==> config.mk <==
export PLATFORM = asap7
export DESIGN_NAME = fft_frame_sequencer
export DESIGN_NICKNAME = d
export VERILOG_FILES = /design/src/rtl/fft_pkg.sv /design/src/rtl/fft_run_counter.sv /design/src/rtl/fft_frame_sequencer.sv
export SDC_FILE = /design/constraint.sdc
export NUM_CORES = 1
export LEC_CHECK = 0
export BUFFER_PORTS_ARGS = -buffer_cell BUFx2_ASAP7_75t_R
export CORE_MARGIN = 1.2
export CORE_UTILIZATION = 30
export CORNER = WC
export CTS_CLUSTER_SIZE = 16
export DETAILED_ROUTE_END_ITERATION = 6
export PLACE_DENSITY = 0.54
export REMOVE_ABC_BUFFERS = 1
export SLEW_MARGIN = 15
export SYNTH_ARGS = -nofsm -noshare
export SYNTH_HDL_FRONTEND = slang
export SYNTH_SLANG_ARGS = --single-unit
==> constraint.sdc <==
# times in ps, capacitances in fF
create_clock -name clk -period 670 [get_ports clk]
set_input_delay 33.5 -clock clk [delete_from_list [all_inputs] [get_ports clk]]
set_output_delay 33.5 -clock clk [all_outputs]
set_load 1 [all_outputs]
==> src/rtl/fft_pkg.sv <==
// Shared types and constants for the 64-point FFT frame sequencer.
package fft_pkg;

    typedef enum logic [1:0] {
        IDLE  = 2'd0,
        START = 2'd1,
        RUN   = 2'd2,
        DONE  = 2'd3
    } fft_seq_state_t;

    localparam int FFT_N               = 64;
    localparam int FFT_LOG2_N          = 6;
    localparam int FFT_CORE_CYCLES_DEF = 200;

endpackage

==> src/rtl/fft_run_counter.sv <==
// Loadable down-counter that times the FFT core's butterfly schedule.
// clr wins over load, load wins over dec; zero flags a terminal count.
module fft_run_counter #(
    parameter int CNT_W = 10
) (
    input  logic             clk,
    input  logic             rst,
    input  logic             clr,
    input  logic             load,
    input  logic [CNT_W-1:0] load_val,
    input  logic             dec,
    output logic [CNT_W-1:0] count,
    output logic             zero
);

    logic [CNT_W-1:0] count_q, count_d;

    always_comb begin
        count_d = count_q;
        if (clr) begin
            count_d = '0;
        end else if (load) begin
            count_d = load_val;
        end else if (dec && count_q != '0) begin
            count_d = count_q - 1'b1;
        end
    end

    always_ff @(posedge clk or negedge rst) begin
        if (!rst) begin
            count_q <= '0;
        end else begin
            count_q <= count_d;
        end
    end

    assign count = count_q;
    assign zero  = (count_q == '0);

endmodule

==> src/rtl/fft_frame_sequencer.sv <==
// Frame-level controller for the 64-point in-place FFT core.
// Optional 16-bit completed-frame counter enabled by FFT_SEQ_FRAME_CNT_EN.
module fft_frame_sequencer
    import fft_pkg::*;
#(
    parameter int N_POINTS    = FFT_N,
    parameter int CORE_CYCLES = FFT_CORE_CYCLES_DEF,
    parameter int CNT_W       = 10
) (
    input  logic        clk,
    input  logic        rst,
    input  logic        flush,
    input  logic        in_valid,
    output logic        in_ready,
    output logic        core_start,
    output logic        busy,
    output logic        out_valid,
    input  logic        out_ready
`ifdef FFT_SEQ_FRAME_CNT_EN
    ,
    output logic [15:0] frame_count
`endif
);

    // Reject configurations the core or the run counter cannot honour.
    if (N_POINTS != FFT_N || CORE_CYCLES < 1 || CORE_CYCLES > 1023 ||
        (CORE_CYCLES - 1) >= (2 ** CNT_W)) begin : g_bad_param
        $error("fft_frame_sequencer: illegal parameter set");
    end

    localparam logic [CNT_W-1:0] RUN_LOAD = CNT_W'(CORE_CYCLES - 1);

    fft_seq_state_t   state_q, state_d;
    logic             cnt_clr, cnt_load, cnt_dec, cnt_zero;
    logic [CNT_W-1:0] cnt_val;

    fft_run_counter #(.CNT_W(CNT_W)) u_run_counter (
        .clk      (clk),
        .rst      (rst),
        .clr      (cnt_clr),
        .load     (cnt_load),
        .load_val (RUN_LOAD),
        .dec      (cnt_dec),
        .count    (cnt_val),
        .zero     (cnt_zero)
    );

    always_comb begin
        state_d  = state_q;
        cnt_clr  = 1'b0;
        cnt_load = 1'b0;
        cnt_dec  = 1'b0;
        if (flush) begin
            state_d = IDLE;
            cnt_clr = 1'b1;
        end else begin
            unique case (state_q)
                IDLE:  if (in_valid) state_d = START;
                START: begin
                    state_d  = RUN;
                    cnt_load = 1'b1;
                end
                RUN: begin
                    if (cnt_zero) state_d = DONE;
                    else          cnt_dec = 1'b1;
                end
                DONE:  if (out_ready) state_d = IDLE;
                default: state_d = IDLE;
            endcase
        end
    end

    always_ff @(posedge clk or negedge rst) begin
        if (!rst) begin
            state_q <= IDLE;
        end else begin
            state_q <= state_d;
        end
    end

    assign in_ready   = (state_q == IDLE);
    assign core_start = (state_q == START);
    assign busy       = (state_q == START) || (state_q == RUN);
    assign out_valid  = (state_q == DONE);

`ifdef FFT_SEQ_FRAME_CNT_EN
    logic [15:0] frame_count_q, frame_count_d;

    // Survives flush; only a clean output handshake counts.
    always_comb begin
        frame_count_d = frame_count_q;
        if (state_q == DONE && out_ready && !flush && frame_count_q != 16'hFFFF) begin
            frame_count_d = frame_count_q + 16'd1;
        end
    end

    always_ff @(posedge clk or negedge rst) begin
        if (!rst) begin
            frame_count_q <= '0;
        end else begin
            frame_count_q <= frame_count_d;
        end
    end

    assign frame_count = frame_count_q;
`else
    logic unused_cnt;
    assign unused_cnt = ^cnt_val;
`endif

endmodule

==> reports/metrics.cfg <==
[floorplan]
dieArea_um2 = 81.5
start_util_pct = 32.5
coreArea_um2 = 40.6
num_io_pins = 9
chipWidth_um = 9.03
num_rows = 23
die_h_um = 9.03

[synth]
synth.avg_cell_area_um2 = 0.143
synth_cells = 92
yosys_warnings = 1
yosys_most_used_dff = DFFASRHQNx1
synth_xor_area_share_pct = 2.43
synth_top_cell_by_area = DFFASRHQNx1
synth_compound_gate_area_share_pct = 26.5
netlist_area_um2 = 13.2
ys_seq_elements = 12
synth_area_leaders = DFFASRHQNx1 (35%), AOI211x1 (6.6%), AO21x1 (5.3%)
synth_cell_types = 31
synth-simple-area-share_pct = 27.1
synth_comb_area_leader = simple AND/OR/NAND/NOR gates
ys_seq_area_share_pct = 34.5
async_reset_ff_share_pct = 100
synth_top_area_share_pct = 34.5
synth_fa_ha_area_share_pct = 0

[timing]
fin_crit_sh_pct = 65.9
rsz0062_at_grt = false
hold_viol = 0
fmax_mhz = 2260
whs_ps = 6.40
skew_ps = 5.19
finalSetupTns_ps = 0
relSlewSlack_pct = 33.9
setup_viol = 0
worst_pin_slew_ps = 211
drv_slew = 0
finalCriticalPeriod_ps = 442

[power_and_ir_drop]
p_leak_nw = 136
power.share.clock_pct = 14.5
p_int_w = 0.0000341
power.density_mw_per_mm2 = 3890
swShare_pct = 42.8
p_sw_w = 0.0000256
power_frac_comb_pct = 50.5
ir_drop_v = 0.00111
p_seq_share_pct = 35.0

[place]
dp_hpwl_um = 181
portBuffers = 8
gp_congestion = 0.481
placed_cell_area_um2 = 14.9

[routing]
wl_m2_um = 107
m4_length_um = 19
top_layer_used = M5
drt_first_pass_iters = 3
vias = 928
routedWlPerCell_um = 1.54
routed_via_density = 5.87
drc = 0
m3_wirelength_um = 117
drt-initial-drc-count = 18
ant_nets = 0
drt-total-wl_um = 244

[min_path]
min_path_type = in -> reg

[setup_path]
crit_type = reg -> reg
start_kind = flop
path_max_fanout = 15
required_ps = 696
worstPathArrival_ps = 468
end_kind = flop

[final_layout]
final_area_um2 = 15.4
layout_common_cells = BUFx2 (14), DFFASRHQNx1 (12), TIEHIx1 (12)
layout-drive-gt1-share_pct = 32.1
area_growth_pct = 16.6
fin_nets = 119
final_common_cell = BUFx2
diodes = 0

[flow_run]
max_cap_violations = 0

[clock_network]
path_clk_slew_ps = 34
numCtsBuffers = 3
cts_tree = done
clock_latency_ps = 60
cts_resized = 0
clock_sinks = 12
cts_buffer_depth = 2
post-cts-setup-buffer-count = 0
htreeDepth = 1
clock-root-buffer = BUFx2

[global_route]
grt_max_degree = 16
grt_usage_pct = 3.90
overflow = 0
grt_pass1_wl_um = 396
grt_pass1_vias = 814

[outcome]
status = completed

-- power by group through the flow --
stage / Sequential (W) / Combinational [W] / Clock, W
3_3_place_gp: 0.0000212 / 0.0000300 / 0
5_1_grt: 0.0000213 / 0.0000320 / 0.00000959
6_report: 0.0000209 / 0.0000302 / 0.00000868
4_1_cts: 0.0000210 / 0.0000304 / 0.00000910
3_5_place_dp: 0.0000213 / 0.0000301 / 0
2_1_floorplan: 0.0000203 / 0.0000258 / 0
-- metal layers --
metal	up-vias	global-route usage [%]
M1	363	-
M2	527	9.38
M3	36	7.08
M4	2	1.92
M5	0	0.647
M6	0	0
M7	-	0
-- kinds of logic after synthesis --
family,count (synthesis)
compound gates,28
simple gates,32
other cells,1
buf+inv,17
xor+xnor,2
flops,12
-- through the flow --
step	util [%]	worst slack, ps	std cells	total power (W)
finish	37.9	228	158	0.0000598
global route	37.9	213	158	0.0000629
global placement	36.8	242	152	0.0000512
floorplan	-	265	98	0.0000461
detailed placement	36.8	235	152	0.0000514
CTS	37.9	228	158	0.0000605
-- sequential cells by signal (all words and copies together) (netlist names) --
signal,count
state_q,2
u_run_counter.count,10
-- timing repair --
| action | in CTS | in global routing |
|---|---|---|
| endpoints found under the hold margin | 13 | 0 |
| endpoints found under the setup margin | 0 | 0 |
| hold buffers | 3 | 0 |
-- final cells by class --
type / count / area, um2
fillers: 211 / 25.2
repair buffers: 11 / 0.802
inverters: 12 / 0.539
flip-flops and latches: 12 / 4.55
multi-input cells: 62 / 7.39
well taps: 46 / 1.34
tie cells: 12 / 0.525
clock buffers: 3 / 0.219
-- path summary, 6_finish.rpt --
check / start / endpoint / slack (ps) / cells after the start
max: state_q[0] / u_run_counter.count[4] / 228 / 4
min: flush / state_q[1] / 6 / 2
max reg2reg: state_q[0] / u_run_counter.count[4] / 228 / 4
min reg2reg: u_run_counter.count[9] / u_run_counter.count[9] / 104 / 2
max in group asynchronous: rst / u_run_counter.count[2] / 619 / 3
min in group asynchronous: rst / u_run_counter.count[8] / 21 / 3
-- cell usage after synthesis, types with 2 or more instances --
master / number
AND2x2: 5
AND5x2: 2
AND3x1: 2
AOI22x1: 4
NAND2x1: 5
BUFx6f: 2
AO21x1: 8
AND4x1: 3
AND4x2: 3
DFFASRHQNx1: 12
INVx1: 11
OR3x1: 6
AOI211x1: 5
OA211x2: 5
OR4x1: 2
OAI21x1: 2
-- worst max-delay path, stage by stage (launching register included) --
cell and delay, ps:
DFFASRHQNx1 179, INVx2 54, OR3x1 81, OR4x1 69, AOI22x1 23
Note: power is estimated with default switching activity, not from simulation.
